## src/rtl/id_fwd_pkg.sv

```systemverilog
// Shared constants for the ID operand stage: operand width default,
// register-file address width and instruction register-field positions.
package id_fwd_pkg;

    localparam int XLEN_DEF = 64;
    localparam int RF_AW    = 5;
    localparam int RS1_LSB  = 15;
    localparam int RS2_LSB  = 20;
    localparam int RD_LSB   = 7;

    function automatic logic [RF_AW-1:0] rf_field(input logic [31:0] inst, input int lsb);
        return inst[lsb +: RF_AW];
    endfunction

endpackage

```

## src/rtl/id_fwd_stage_fwd_mux.sv

```systemverilog
// Priority bypass mux for one source operand: the lowest-indexed (youngest)
// port writing the requested register wins, whether or not its data is ready.
module fwd_mux
    import id_fwd_pkg::*;
#(
    parameter int XLEN = XLEN_DEF,
    parameter int NFWD = 4
) (
    input  logic [RF_AW-1:0]      rs_i,
    input  logic [NFWD-1:0]       fwd_we_i,
    input  logic [NFWD-1:0]       fwd_rdy_i,
    input  logic [RF_AW*NFWD-1:0] fwd_waddr_i,
    input  logic [XLEN*NFWD-1:0]  fwd_wdata_i,
    output logic                  hit_o,
    output logic                  rdy_o,
    output logic [XLEN-1:0]       data_o
);

    // Walk oldest to youngest so the youngest match overwrites the rest.
    always_comb begin
        hit_o  = 1'b0;
        rdy_o  = 1'b0;
        data_o = '0;
        for (int i = NFWD - 1; i >= 0; i--) begin
            if (fwd_we_i[i] && (fwd_waddr_i[RF_AW*i +: RF_AW] == rs_i)) begin
                hit_o  = 1'b1;
                rdy_o  = fwd_rdy_i[i];
                data_o = fwd_wdata_i[XLEN*i +: XLEN];
            end
        end
    end

endmodule

```

## src/rtl/id_fwd_stage.sv

```systemverilog
// Decode-side operand stage: IF2->ID register, rs1/rs2 bypass resolution,
// long-op busy scoreboard and hazard stall request.
module id_fwd_stage
    import id_fwd_pkg::*;
#(
    parameter int XLEN = XLEN_DEF,
    parameter int NFWD = 4,
    parameter int PC_W = 32
) (
    input  logic                  clk,
    input  logic                  rst_n,
    input  logic                  flush,
    input  logic                  stall_id,
    input  logic                  stall_ex,
    input  logic                  br_e,
    input  logic                  if_valid,
    input  logic [PC_W-1:0]       if_pc,
    input  logic [31:0]           if_inst,
    input  logic                  dec_use_rs1,
    input  logic                  dec_use_rs2,
    input  logic                  dec_rf_we,
    input  logic                  dec_long,
    output logic [RF_AW-1:0]      rf_raddr1,
    output logic [RF_AW-1:0]      rf_raddr2,
    input  logic [XLEN-1:0]       rf_rdata1,
    input  logic [XLEN-1:0]       rf_rdata2,
    input  logic [NFWD-1:0]       fwd_we,
    input  logic [NFWD-1:0]       fwd_rdy,
    input  logic [RF_AW*NFWD-1:0] fwd_waddr,
    input  logic [XLEN*NFWD-1:0]  fwd_wdata,
    input  logic                  lo_done,
    input  logic [RF_AW-1:0]      lo_waddr,
    output logic                  id_valid,
    output logic [PC_W-1:0]       id_pc,
    output logic [31:0]           id_inst,
    output logic [XLEN-1:0]       src1,
    output logic [XLEN-1:0]       src2,
    output logic                  stallreq_id,
    output logic [31:0]           stall_cnt
);

    logic            valid_q, valid_d;
    logic [PC_W-1:0] pc_q, pc_d;
    logic [31:0]     inst_q, inst_d;
    logic [31:0]     busy_q, busy_d;
    logic [31:0]     stall_cnt_q, stall_cnt_d;

    logic [RF_AW-1:0] rs1, rs2, rd;
    logic             hit1, rdy1, hit2, rdy2;
    logic [XLEN-1:0]  fdata1, fdata2;
    logic             hz1, hz2, hz_sb1, hz_sb2, hz_waw, issue_long;

    assign rs1 = rf_field(inst_q, RS1_LSB);
    assign rs2 = rf_field(inst_q, RS2_LSB);
    assign rd  = rf_field(inst_q, RD_LSB);

    fwd_mux #(.XLEN(XLEN), .NFWD(NFWD)) u_fwd1 (
        .rs_i(rs1), .fwd_we_i(fwd_we), .fwd_rdy_i(fwd_rdy),
        .fwd_waddr_i(fwd_waddr), .fwd_wdata_i(fwd_wdata),
        .hit_o(hit1), .rdy_o(rdy1), .data_o(fdata1)
    );

    fwd_mux #(.XLEN(XLEN), .NFWD(NFWD)) u_fwd2 (
        .rs_i(rs2), .fwd_we_i(fwd_we), .fwd_rdy_i(fwd_rdy),
        .fwd_waddr_i(fwd_waddr), .fwd_wdata_i(fwd_wdata),
        .hit_o(hit2), .rdy_o(rdy2), .data_o(fdata2)
    );

    // x0 is never forwarded and never hazards, whatever a port claims to write.
    assign src1 = (rs1 == '0) ? '0 : (hit1 ? fdata1 : rf_rdata1);
    assign src2 = (rs2 == '0) ? '0 : (hit2 ? fdata2 : rf_rdata2);

    assign hz1    = (rs1 != '0) && hit1 && !rdy1;
    assign hz2    = (rs2 != '0) && hit2 && !rdy2;
    assign hz_sb1 = busy_q[rs1] && !(lo_done && lo_waddr == rs1) && !(hit1 && rdy1);
    assign hz_sb2 = busy_q[rs2] && !(lo_done && lo_waddr == rs2) && !(hit2 && rdy2);
    assign hz_waw = dec_rf_we && (rd != '0) && busy_q[rd] && !(lo_done && lo_waddr == rd);

    assign stallreq_id = valid_q && ((dec_use_rs1 && (hz1 || hz_sb1)) ||
                                     (dec_use_rs2 && (hz2 || hz_sb2)) || hz_waw);
    assign id_valid    = valid_q && !stallreq_id && !flush;
    assign issue_long  = id_valid && !stall_ex && dec_long && dec_rf_we && (rd != '0);

    assign rf_raddr1 = rs1;
    assign rf_raddr2 = rs2;
    assign id_pc     = pc_q;
    assign id_inst   = inst_q;
    assign stall_cnt = stall_cnt_q;

    always_comb begin
        valid_d     = valid_q;
        pc_d        = pc_q;
        inst_d      = inst_q;
        busy_d      = busy_q;
        stall_cnt_d = stall_cnt_q;

        if (flush) begin
            valid_d = 1'b0;
            pc_d    = '0;
            inst_d  = '0;
        end else if (stall_id) begin
            valid_d = valid_q;
        end else if (br_e) begin
            valid_d = 1'b0;
            pc_d    = '0;
            inst_d  = '0;
        end else begin
            valid_d = if_valid;
            pc_d    = if_pc;
            inst_d  = if_inst;
        end

        // Set after clear so a back-to-back long op to the same rd stays busy.
        if (flush) begin
            busy_d = '0;
        end else begin
            if (lo_done) busy_d[lo_waddr] = 1'b0;
            if (issue_long) busy_d[rd] = 1'b1;
        end
        busy_d[0] = 1'b0;

        if (stallreq_id && (stall_cnt_q != 32'hFFFF_FFFF)) stall_cnt_d = stall_cnt_q + 32'd1;
    end

    always_ff @(posedge clk) begin
        if (!rst_n) begin
            valid_q     <= 1'b0;
            pc_q        <= '0;
            inst_q      <= '0;
            busy_q      <= '0;
            stall_cnt_q <= '0;
        end else begin
            valid_q     <= valid_d;
            pc_q        <= pc_d;
            inst_q      <= inst_d;
            busy_q      <= busy_d;
            stall_cnt_q <= stall_cnt_d;
        end
    end

endmodule

```

## config.mk

```make
export PLATFORM = ihp-sg13g2
export DESIGN_NAME = id_fwd_stage
export DESIGN_NICKNAME = d
export VERILOG_FILES = /design/src/rtl/id_fwd_pkg.sv /design/src/rtl/id_fwd_stage_fwd_mux.sv /design/src/rtl/id_fwd_stage.sv
export SDC_FILE = /design/constraint.sdc
export NUM_CORES = 1
export LEC_CHECK = 0
export BUFFER_PORTS_ARGS = -buffer_cell sg13g2_buf_2
export CAP_MARGIN = 5
export CORE_ASPECT_RATIO = 0.7
export CORE_MARGIN = 30
export CORE_UTILIZATION = 40
export DETAILED_ROUTE_END_ITERATION = 7
export PLACE_DENSITY = 0.73
export SLEW_MARGIN = 20
export SYNTH_ARGS = -nofsm -noshare
export SYNTH_HDL_FRONTEND = slang
export SYNTH_SLANG_ARGS = --single-unit
```

## constraint.sdc

```tcl
create_clock -name clk -period 2 [get_ports clk]
set_clock_uncertainty 0.15 [all_clocks]
set_input_delay 0.3 -clock clk [delete_from_list [all_inputs] [get_ports clk]]
set_output_delay 0.3 -clock clk [all_outputs]
set_load 0.02 [all_outputs]
```

==> impl_metrics.py, run 1 <==
metrics = {
    "run_status": {
        "status": "finished with violations",
        "failed_checks": "fanout limit, setup timing",
    },
    "timing": {
        "slew_viol_final": 0,
        "fmaxAchievable_ghz": 0.416,
        "period_needed_ns": 2.40,
        "final.setup.worst_slack_ns": -0.405,
        "fin_hold_ws_ns": 0.0551,
        "slew_headroom_pct": 83.6,
        "max_fanout_violation_count": 1,
        "finalSetupViolations": 193,
        "grt_setup_unrepaired": "yes",
        "timing.final.hold_violations": 0,
        "tightestPinTransition_ns": 0.411,
        "fin_crit_sh_pct": 120,
    },
    "routing": {
        "vias_per_cell": 6.83,
        "count_of_tritonroute_iterations_in_the_first_routing_pass": 5,
        "wl_per_cell_um": 42.6,
        "route.detailed.drc": 0,
        "routed_wirelength_mm": 123,
        "detail-route-antenna-nets": 0,
        "initialDrtViolationCount": 2348,
        "route.vias.total": 19800,
    },
    "synthesis": {
        "mappedNetlistArea_um2": 22400,
        "fraction_of_synthesized_cell_area_taken_by_the_top_area_cell_type_pct": 28.0,
        "synth_instances": 1778,
        "synth.ff_latch_count": 128,
        "synth_top_cells_by_area": "sg13g2_dfrbpq_1, sg13g2_a22oi_1, sg13g2_nand2_1",
        "synth_top_area_cell": "sg13g2_dfrbpq_1",
        "synth_ff_type": "sg13g2_dfrbpq_1",
        "synth-warning-count": 1,
        "ys_types": 34,
        "syn-mean-instance-area_um2": 12.6,
        "yosysSeqAreaShare_pct": 28.0,
    },
    "placed_design": {
        "port_buffer_count": 728,
        "finalWeightedCongestion": 0.759,
        "place_inst": 2791,
        "place.detailed.hpwl_mm": 101,
    },
    "power_and_ir_drop": {
        "cellPowerDensity_nw_per_um2": 255,
        "total_leakage_power_nw": 1460,
        "vdd_ir_drop_max_mv": 12.4,
    },
    "clock_tree": {
        "clock_latency_at_the_later_pin_of_the_worst_skew_pair_ns": 0.29,
        "cts.root.buffer_cell": "sg13g2_buf_16",
        "cts-htree-levels": 5,
        "ctsHoldBuffers": 0,
        "clkSlewWorstSetupHoldPaths_ns": 0.02,
        "cts_buffer_depth": 3,
        "cts_sinks": 128,
        "cts_inserted_buffers": 49,
        "tritoncts": "done",
    },
    "die": {
        "floorplan.die_area_um2": 88400,
        "placeableCoreArea_um2": 55500,
        "die_y_um": 258,
        "rows": 52,
        "die-width_um": 343,
        "floorplan.io_pins": 729,
        "taps": 0,
        "starting_density_of_the_core_pct": 40.3,
    },
    "global_route": {
        "gr-total-overflow": 0,
        "first_global_vias": 18600,
        "grt_pass1_wl_mm": 161,
        "grt_start_max_net_pins": 17,
        "grt_antenna_before_repair": 2,
        "grt_util_all_layers_pct": 16.7,
    },
    "final_layout": {
        "syn_to_final_growth_pct": 74.5,
        "final_standard_cell_utilization_of_the_core_pct": 70.4,
        "drive_gt1_share_pct": 40.4,
        "post_layout_nonfiller_instances": 2898,
        "fin_nets": 3391,
    },
    "setup_path": {
        "endpoint_kind": "output pin",
        "sort_of_element_at_the_start_of_the_critical_path": "register",
        "required_ns": 1.55,
        "cp.arrival_ns": 1.95,
        "critical_path.max_fanout": 7,
        "worst-setup-path-type": "register to output pin",
    },
    "flow_run": {
        "cap_violations": 0,
    },
    "worst_hold_path": {
        "hold_path_class": "input pin to register",
    },
}
==> sequential cells by signal (all words and copies together), names as in the netlist <==
name / count
id_inst: 32
valid_q: 1
id_pc: 32
stall_cnt: 32
busy_q: 31
==> final cells by class <==
cell class	instances	area (um2)
multi-input cells	1397	14600
repair buffers	1179	14900
fillers	2526	16400
tie cells	128	929
flip-flops and latches	128	6290
diodes	1	5.44
clock buffers	50	2230
inverters	15	83.5
==> cell usage after synthesis (2+ instances only) <==
cell and instances:
sg13g2_nor2b_1 16, sg13g2_a221oi_1 5, sg13g2_nand3b_1 5, sg13g2_buf_8 9
sg13g2_a21oi_1 161, sg13g2_nand4_1 22, sg13g2_and3_1 7, sg13g2_buf_4 20
sg13g2_nor4_2 9, sg13g2_nor2_1 86, sg13g2_or2_1 2, sg13g2_or4_1 2
sg13g2_xor2_1 44, sg13g2_nor3_2 4, sg13g2_or3_1 23, sg13g2_inv_1 15
sg13g2_mux4_1 13, sg13g2_xnor2_1 11, sg13g2_nand3_1 53, sg13g2_nor3_1 13
sg13g2_nand2_1 304, sg13g2_nand2b_1 15, sg13g2_and4_1 6, sg13g2_a22oi_1 327
sg13g2_buf_2 39, sg13g2_o21ai_1 188, sg13g2_buf_1 169, sg13g2_and2_1 34
sg13g2_dfrbpq_1 128, sg13g2_a21o_1 3, sg13g2_nor4_1 11, sg13g2_mux2_1 32
==> per-layer routing <==
metal	global-route usage [%]	wire length [um]
Metal2	36.4	51200
Metal3	28.9	58100
Metal4	1.61	12500
Metal5	0.537	1660
==> final timing paths <==
path | depth (start not counted) | start | endpoint | slack (ns)
worst max-delay path | 13 | id_inst[17] | src1[28] | -0.40
worst min register to register | 2 | busy_q[20] | busy_q[20] | 0.17
worst min-delay path | 3 | if_inst[17] | id_inst[17] | 0.06
worst max register to register | 14 | id_inst[22] | stall_cnt[18] | -0.34
==> kinds of logic (layout without fill, tap and decap cells) <==
group	count (synthesis)	in the layout	synth area share (%)
AND/OR/NAND/NOR	613	613	23.4
multiplexers	45	45	4.81
flip-flops	128	128	28.0
other	1	129	0.0324
AO/OA/AOI/OAI	684	684	30.5
buffers and inverters	252	1244	9.68
XOR/XNOR	55	55	3.57
==> worst max-delay path, stage by stage, from the launching register on <==
cell and delay, ns:
sg13g2_dfrbpq_2 0.25, sg13g2_buf_4 0.13, sg13g2_xor2_1 0.13, sg13g2_nor4_2 0.06, sg13g2_and2_2 0.14, sg13g2_nor2_2 0.08, sg13g2_buf_8 0.12, sg13g2_buf_16 0.09
sg13g2_buf_1 0.11, sg13g2_a22oi_1 0.07, sg13g2_o21ai_1 0.12, sg13g2_nand2_1 0.12, sg13g2_a21oi_1 0.10, sg13g2_buf_2 0.13
==> per-stage QoR <==
| stage | setup WS [ns] | area, um2 | power [mW] | setup TNS, ns |
|---|---|---|---|---|
| 4_1_cts | -0.377 | 37600 | 9.79 | -51.10 |
| 2_1_floorplan | -0.0349 | 23400 | 4.09 | -0.0349 |
| 3_5_place_dp | -0.404 | 32400 | 4.88 | -28.03 |
| 6_report | -0.405 | 39100 | 9.98 | -52.55 |
| 5_1_grt | -0.524 | 39100 | 10.2 | -74.68 |
| 3_3_place_gp | -0.219 | 32400 | 4.86 | -20.91 |
==> report_power, final <==
group	internal, mW	switching (mW)
clock	3.55	1.18
combinational	0.827	0.899
sequential	3.51	0.0146
==> layout by cell type, fill, tap and decap left out, drive strengths merged <==
cell type and n:
or3 23, nor2b 16, and2 34, xnor2 11
a21oi 161, buf 1229, a21o 3, and4 6
or2 2, o21ai 188, mux2 32, nand2b 15
or4 2, xor2 44, nor4 20, nor3 17
and3 7, a221oi 5, dfrbpq 128, mux4 13
antennanp 1, nand4 22, nand3b 5, tiehi 128
a22oi 327, nand2 304, nand3 53, nor2 87
inv 15
==> what timing repair did <==
| action | in CTS | in global routing |
|---|---|---|
| setup endpoints to repair | 193 | 193 |
| gates resized for setup | 294 | 164 |
| setup buffers | 46 | 15 |
| pin swaps | 211 | 180 |
Power figures use the tool's default switching activity.
==> run 2: changes to the inputs <==
--- a/config.mk
+++ b/config.mk
@@ -10,6 +10,7 @@
 export CORE_ASPECT_RATIO = 0.7
 export CORE_MARGIN = 30
 export CORE_UTILIZATION = 40
+export CTS_BUF_LIST = sg13g2_buf_16
 export DETAILED_ROUTE_END_ITERATION = 7
 export PLACE_DENSITY = 0.73
 export SLEW_MARGIN = 20
==> run 2 against run 1 <==
Net effect:
- routed wire length up 2.6%
- clock power about the same
- sequential power about the same
- highest routed layer unchanged
- the flow still finishes with violations (fanout limit, setup timing)
==> impl_metrics.py, run 2 (synthesized netlist as in run 1, its figures left out) <==
metrics = {
    "routing": {
        "routed_wirelength_mm": 127,
        "wl_metal2_mm": 52.3,
        "initialDrtViolationCount": 2731,
        "count_of_tritonroute_iterations_in_the_first_routing_pass": 6,
        "route.vias.total": 20200,
        "detailroute.wirelength.metal3_mm": 57.8,
        "route.detailed.drc": 0,
        "metal4_wirelength_mm": 13.7,
        "vias_per_cell": 6.93,
        "detail-route-antenna-nets": 0,
        "wl_per_cell_um": 43.4,
    },
    "run_status": {
        "failed_checks": "fanout limit, setup timing",
        "status": "finished with violations",
    },
    "die": {
        "taps": 0,
        "floorplan.die_area_um2": 88400,
        "die_y_um": 258,
        "floorplan.io_pins": 729,
        "rows": 52,
        "placeableCoreArea_um2": 55500,
        "starting_density_of_the_core_pct": 40.3,
        "die-width_um": 343,
    },
    "global_route": {
        "grt_start_max_net_pins": 17,
        "grt_util_all_layers_pct": 16.9,
        "grt_pass1_wl_mm": 163,
        "gr-total-overflow": 0,
        "first_global_vias": 18700,
        "grt_antenna_before_repair": 0,
    },
    "timing": {
        "grt_setup_unrepaired": "yes",
        "timing.final.hold_violations": 0,
        "finalSetupViolations": 193,
        "period_needed_ns": 2.47,
        "max_fanout_violation_count": 1,
        "tightestPinTransition_ns": 0.419,
        "slew_viol_final": 0,
        "slew_headroom_pct": 83.3,
        "fin_crit_sh_pct": 123,
        "fin_hold_ws_ns": 0.0552,
        "fmaxAchievable_ghz": 0.405,
        "final.setup.worst_slack_ns": -0.467,
    },
    "clock_tree": {
        "ctsHoldBuffers": 0,
        "cts.root.buffer_cell": "sg13g2_buf_16",
        "tritoncts": "done",
        "cts_inserted_buffers": 49,
        "cts-htree-levels": 5,
        "cts_buffer_depth": 3,
        "clock_latency_at_the_later_pin_of_the_worst_skew_pair_ns": 0.29,
        "clkSlewWorstSetupHoldPaths_ns": 0.02,
        "cts_sinks": 128,
    },
    "worst_hold_path": {
        "endpoint_worst_hold": "id_inst[17]",
        "hold_path_startpoint": "if_inst[17]",
        "hold_path_class": "input pin to register",
        "hold_path_depth": 3,
    },
    "power_and_ir_drop": {
        "total_leakage_power_nw": 1450,
        "cellPowerDensity_nw_per_um2": 253,
        "vdd_ir_drop_max_mv": 19.1,
    },
    "final_layout": {
        "fin_nets": 3407,
        "most-common-layout-cells": "sg13g2_buf_2, sg13g2_a22oi_1, sg13g2_nand2_1, sg13g2_buf_1, sg13g2_buf_8",
        "n_antenna_cell": 0,
        "drive_gt1_share_pct": 41.4,
        "layout.cells.most_common": "sg13g2_buf_2",
        "syn_to_final_growth_pct": 77.9,
        "final_area_um2": 39800,
    },
    "setup_path": {
        "critical_path.cell_chain": "buf_8, xor2_1, nor4_2, buf_1, buf_1, a22oi_1, buf_1, and2_2, buf_16, buf_16, buf_16, a22oi_1, a21oi_2, buf_8",
        "required_ns": 1.55,
        "cp_slowest_stage_delay_ns": 0.22,
        "r2r_slack_ns": -0.36,
        "critical_path.max_fanout": 8,
        "path_delay_family": "buffers and inverters",
        "cp_num_buf_inv": 8,
        "sort_of_element_at_the_start_of_the_critical_path": "register",
        "worst_r2r_startpoint": "id_inst[22]",
        "cp.arrival_ns": 2.02,
        "crit_path_top_delay_cell": "sg13g2_dfrbpq_2",
        "worstRegToRegCells": 15,
        "worst-setup-path-type": "register to output pin",
        "endpoint_kind": "output pin",
        "reg2reg_to": "stall_cnt[18]",
    },
    "flow_run": {
        "cap_violations": 0,
    },
    "placed_design": {
        "port_buffer_count": 728,
        "place.detailed.hpwl_mm": 101,
        "placed_cell_area_um2": 32400,
        "finalWeightedCongestion": 0.759,
    },
}
run 2: changes by cell type in the layout (fill, tap and decap cells not counted), sizes merged:
cell / previous run / this run
buf: 1229 / 1244
antennanp: 1 / 0
inv: 15 / 16
run 2: layout make-up:
class / instances / area, um2
clock buffer: 49 / 2220
clock inverter: 1 / 5.44
fill: 2388 / 15700
inverter: 15 / 81.6
multi-input combinational: 1397 / 14700
sequential: 128 / 6290
tie: 128 / 929
timing repair buffer: 1195 / 15500
run 2: tightest hold or removal path, stage by stage:
cell,delay (ns)
sg13g2_buf_2,0.06
sg13g2_a22oi_1,0.06
sg13g2_nor2_1,0.04
run 2: how the worst max path moves through the flow:
| stage | startpoint | end | slack, ns | cells after the start |
|---|---|---|---|---|
| floorplan | id_inst[17] | id_valid | -0.03 | 13 |
| global placement | id_inst[23] | stall_cnt[18] | -0.22 | 13 |
| detailed placement | id_inst[23] | stall_cnt[18] | -0.40 | 14 |
| CTS | id_inst[17] | id_valid | -0.39 | 11 |
| global route | id_inst[17] | src1[35] | -0.55 | 14 |
| finish | id_inst[17] | src1[35] | -0.47 | 14 |
run 2: timing repair:
item,CTS,global route
pin swaps,302,246
setup buffers,51,31
setup endpoints to repair,193,193
gates cloned,0,0
resized for setup,350,184
run 2: through the flow:
| step | instances | util, % | power [mW] | worst slack, ns | TNS [ns] |
|---|---|---|---|---|---|
| after floorplan | 1905 | - | 4.09 | -0.0349 | -0.0349 |
| after global placement | 2790 | 58.3 | 4.86 | -0.219 | -20.91 |
| after detailed placement | 2791 | 58.3 | 4.88 | -0.404 | -28.03 |
| after CTS | 2889 | 68.7 | 9.84 | -0.389 | -52.58 |
| after global routing | 2913 | 71.8 | 10.3 | -0.554 | -78.61 |
| final | 2913 | 71.8 | 10.1 | -0.467 | -56.82 |
run 2: metal layers:
layer / up-vias / track usage [%] / share of wire, %
Metal3: 1869 / 29.1 / 46
Metal1: 8721 / - / -
Metal2: 9350 / 36.6 / 41
Metal5: - / 0.537 / 2.2
Metal4: 251 / 2.00 / 11
run 2: power breakdown:
group / switching (mW) / internal (mW)
logic: 0.934 / 0.878
clock network: 1.19 / 3.54
registers: 0.0139 / 3.51
==> run 3: changes to the inputs <==
--- a/config.mk
+++ b/config.mk
@@ -12,8 +12,9 @@
 export CORE_UTILIZATION = 40
 export CTS_BUF_LIST = sg13g2_buf_16
 export DETAILED_ROUTE_END_ITERATION = 7
-export PLACE_DENSITY = 0.73
+export PLACE_DENSITY = 0.69
 export SLEW_MARGIN = 20
 export SYNTH_ARGS = -nofsm -noshare
 export SYNTH_HDL_FRONTEND = slang
+export SYNTH_HIERARCHICAL = 1
 export SYNTH_SLANG_ARGS = --single-unit
==> run 3 against run 2 <==
Net effect:
- setup slack worse by 0.21 ns
- sequential share of layout area fell by 1.7 points
- clock power about the same
- the flow still finishes with violations (fanout limit, setup timing)
- sequential power is essentially flat
- maximum frequency shrank 7.8%
- flip-flop and latch count unchanged
- total power is 2.7% higher
- non-clock buffer count grew 113
- combinational power up 15%
- clock-buffer cell count did not move
- cell count rose by 17%
==> impl_metrics.py, run 3 <==
metrics = {
    "run_status": {
        "status": "finished with violations",
        "failed_checks": "fanout limit, setup timing",
    },
    "setup_path": {
        "endpoint_kind": "output pin",
        "critical_path.cell_chain": "xor2_1, nor4_2, nand3_1, buf_1, buf_2, buf_8, buf_8, buf_16, buf_16, a221oi_1, o21ai_1, a21oi_1, nor2_2, buf_8",
        "critical_path.max_fanout": 5,
        "sort_of_element_at_the_start_of_the_critical_path": "register",
        "cp_slowest_stage_delay_ns": 0.23,
        "required_ns": 1.55,
        "cp.arrival_ns": 2.23,
        "worstRegToRegCells": 16,
        "path_delay_family": "buffers and inverters",
        "reg2reg_to": "stall_cnt[3]",
        "cp_dominant_cell_by_count": "sg13g2_buf_8",
        "crit_path_top_delay_cell": "sg13g2_nor4_2",
        "r2r_slack_ns": -0.67,
        "worst_r2r_startpoint": "id_inst[16]",
        "cp_num_buf_inv": 7,
        "worst-setup-path-type": "register to output pin",
    },
    "worst_hold_path": {
        "endpoint_worst_hold": "id_inst[6]",
        "hold_path_depth": 3,
        "hold_path_class": "input pin to register",
        "hold_path_startpoint": "if_inst[6]",
    },
    "routing": {
        "route.vias.total": 23700,
        "detail-route-antenna-nets": 0,
        "wl_metal2_mm": 65.4,
        "routed.top_layer": "Metal5",
        "wl_per_cell_um": 38.2,
        "detailroute.wirelength.metal3_mm": 52.8,
        "metal4_wirelength_mm": 12.0,
        "initialDrtViolationCount": 2371,
        "count_of_tritonroute_iterations_in_the_first_routing_pass": 5,
        "route.detailed.drc": 0,
        "routed_wirelength_mm": 131,
        "vias_per_cell": 6.94,
    },
    "final_layout": {
        "fin_nets": 3910,
        "layout.cells.most_common": "sg13g2_buf_2",
        "n_antenna_cell": 0,
        "most-common-layout-cells": "sg13g2_buf_2, sg13g2_o21ai_1, sg13g2_buf_1, sg13g2_buf_8, sg13g2_nand2_1",
        "layout.filler_cells": 3402,
        "post_layout_nonfiller_instances": 3419,
        "drive_gt1_share_pct": 38.5,
        "syn_to_final_growth_pct": 60.6,
        "final_standard_cell_utilization_of_the_core_pct": 64.7,
    },
    "flow_run": {
        "cap_violations": 0,
    },
    "die": {
        "floorplan.die_area_um2": 105000,
        "floorplan.io_pins": 729,
        "placeableCoreArea_um2": 68900,
        "die_y_um": 280,
        "taps": 0,
        "die-width_um": 375,
        "rows": 58,
        "starting_density_of_the_core_pct": 40.3,
    },
    "timing": {
        "max_fanout_violation_count": 1,
        "fin_hold_ws_ns": 0.0583,
        "timing.final.hold_violations": 0,
        "finalSetupViolations": 193,
        "fin_crit_sh_pct": 134,
        "slew_headroom_pct": 87.3,
        "tightestPinTransition_ns": 0.318,
        "final.setup.worst_slack_ns": -0.676,
        "period_needed_ns": 2.68,
        "setup_total_negative_slack_ns": -101.92,
        "slew_viol_final": 0,
        "grt_setup_unrepaired": "yes",
        "fmaxAchievable_ghz": 0.374,
    },
    "placed_design": {
        "finalWeightedCongestion": 0.634,
        "port_buffer_count": 728,
        "place.detailed.hpwl_mm": 106,
        "place_inst": 3274,
    },
    "clock_tree": {
        "cts_buffer_depth": 3,
        "cts.root.buffer_cell": "sg13g2_buf_16",
        "cts-htree-levels": 5,
        "tritoncts": "done",
        "clock_latency_at_the_later_pin_of_the_worst_skew_pair_ns": 0.28,
        "cts_inserted_buffers": 49,
        "clkSlewWorstSetupHoldPaths_ns": 0.02,
        "cts_sinks": 128,
        "ctsHoldBuffers": 0,
    },
    "synthesis": {
        "most_repeated_cell_in_the_gate_level_netlist_after_synthesis": "sg13g2_o21ai_1",
        "fraction_of_synthesized_cell_area_taken_by_the_top_area_cell_type_pct": 22.6,
        "synth.ff_latch_count": 128,
        "synth_instances": 2229,
        "mappedNetlistArea_um2": 27800,
        "ys_types": 38,
        "synth_top_cells_by_area": "sg13g2_dfrbpq_1, sg13g2_o21ai_1, sg13g2_and4_1",
        "syn-mean-instance-area_um2": 12.5,
        "synth_top_area_cell": "sg13g2_dfrbpq_1",
        "yosysSeqAreaShare_pct": 22.6,
        "most_used_standard_cells_in_the_synthesized_netlist": "sg13g2_o21ai_1, sg13g2_buf_1, sg13g2_nor2_1",
        "synth-warning-count": 5,
        "synth_ff_type": "sg13g2_dfrbpq_1",
    },
    "power_and_ir_drop": {
        "netSwitchingPower_mw": 2.27,
        "vdd_ir_drop_max_mv": 7.40,
        "p_comb_share_pct": 20.2,
        "total_leakage_power_nw": 1960,
        "internal-power_mw": 8.06,
        "power.sequential.fraction_pct": 34.1,
        "share_clk_of_total_power_pct": 45.7,
        "net_switching_share_of_the_total_power_pct": 22.0,
        "cellPowerDensity_nw_per_um2": 232,
    },
    "global_route": {
        "first_global_vias": 21700,
        "grt_pass1_wl_mm": 176,
        "grt_antenna_before_repair": 0,
        "grt_util_all_layers_pct": 14.7,
        "grt_start_max_net_pins": 17,
        "gr-total-overflow": 0,
    },
}
==> run 3: changes by cell type after synthesis, moves of 13 or more <==
cell and delta:
sg13g2_nor2b_1 +60, sg13g2_inv_1 +13, sg13g2_buf_1 +67, sg13g2_a21o_1 +14, sg13g2_and3_1 +140, sg13g2_and4_1 +135
sg13g2_or3_1 -13, sg13g2_buf_2 -13, sg13g2_and2_1 +59, sg13g2_nor2_1 +135, sg13g2_nand2_1 -129, sg13g2_a221oi_1 +133
sg13g2_o21ai_1 +112, sg13g2_a22oi_1 -259
==> run 3: tightest hold or removal path, delay by kind of cell <==
kind,cells,cell delay (ns)
buf+inv,1,0.06
simple gates,1,0.04
compound gates,1,0.06
==> run 3: worst max-delay path by stage <==
stage          slack (ns)      endpoint  cells past startpoint     startpoint
6_report            -0.68       src2[7]                     14    id_inst[20]
5_1_grt             -0.81   stallreq_id                     14    id_inst[16]
3_3_place_gp        -0.58      src1[63]                     13  fwd_waddr[18]
2_1_floorplan       -0.30  stall_cnt[3]                     15  fwd_waddr[11]
3_5_place_dp        -0.66  stall_cnt[1]                     15   fwd_waddr[5]
4_1_cts             -0.59   stallreq_id                     12    id_inst[21]
==> run 3: final cells by class <==
class	count	area [um2]	share of cell area, %
Multi-Input combinational cell	1774	19700	44.1
Sequential cell	128	6290	14.1
Clock buffer	49	2220	4.98
Timing Repair Buffer	1308	15300	34.3
Tie cell	128	929	2.08
Inverter	28	154	0.346
Clock inverter	4	21.8	0.0488
==> run 3: power groups by stage <==
stage / registers, mW / logic, mW / clock network [mW]
floorplan: 3.55 / 0.808 / 0
global placement: 3.54 / 1.60 / 0
detailed placement: 3.55 / 1.64 / 0
CTS: 3.52 / 1.81 / 4.74
global route: 3.52 / 2.19 / 4.86
finish: 3.52 / 2.09 / 4.73
==> run 3: cell families after synthesis <==
family,Yosys count,synth area share (%)
AOI/OAI and AO/OA,686,25.8
xor gates and xnor gates,57,2.98
other,1,0.0261
and+or+nand+nor,991,35.3
DFF,128,22.6
buffers and inverters,326,9.75
muxes,40,3.55
==> run 3: repair_timing <==
| item | 4_1_cts | 5_1_grt |
|---|---|---|
| resized for setup | 359 | 296 |
| setup buffers | 60 | 41 |
| hold endpoints to repair | 0 | 0 |
| pin swaps | 119 | 209 |
| setup endpoints to repair | 193 | 193 |
==> run 3: through the flow <==
stage | total power, mW | worst slack (ns) | area [um2]
finish | 10.3 | -0.676 | 44600
global route | 10.6 | -0.812 | 44600
CTS | 10.1 | -0.595 | 41900
detailed placement | 5.18 | -0.660 | 37200
global placement | 5.14 | -0.579 | 37200
floorplan | 4.36 | -0.300 | 29400
==> run 3: layer usage <==
metal / GRT usage [%] / up-vias
Metal5: 0.0894 / -
Metal4: 0.855 / 72
Metal3: 21.9 / 1800
Metal2: 37.9 / 11300
Metal1: - / 10500
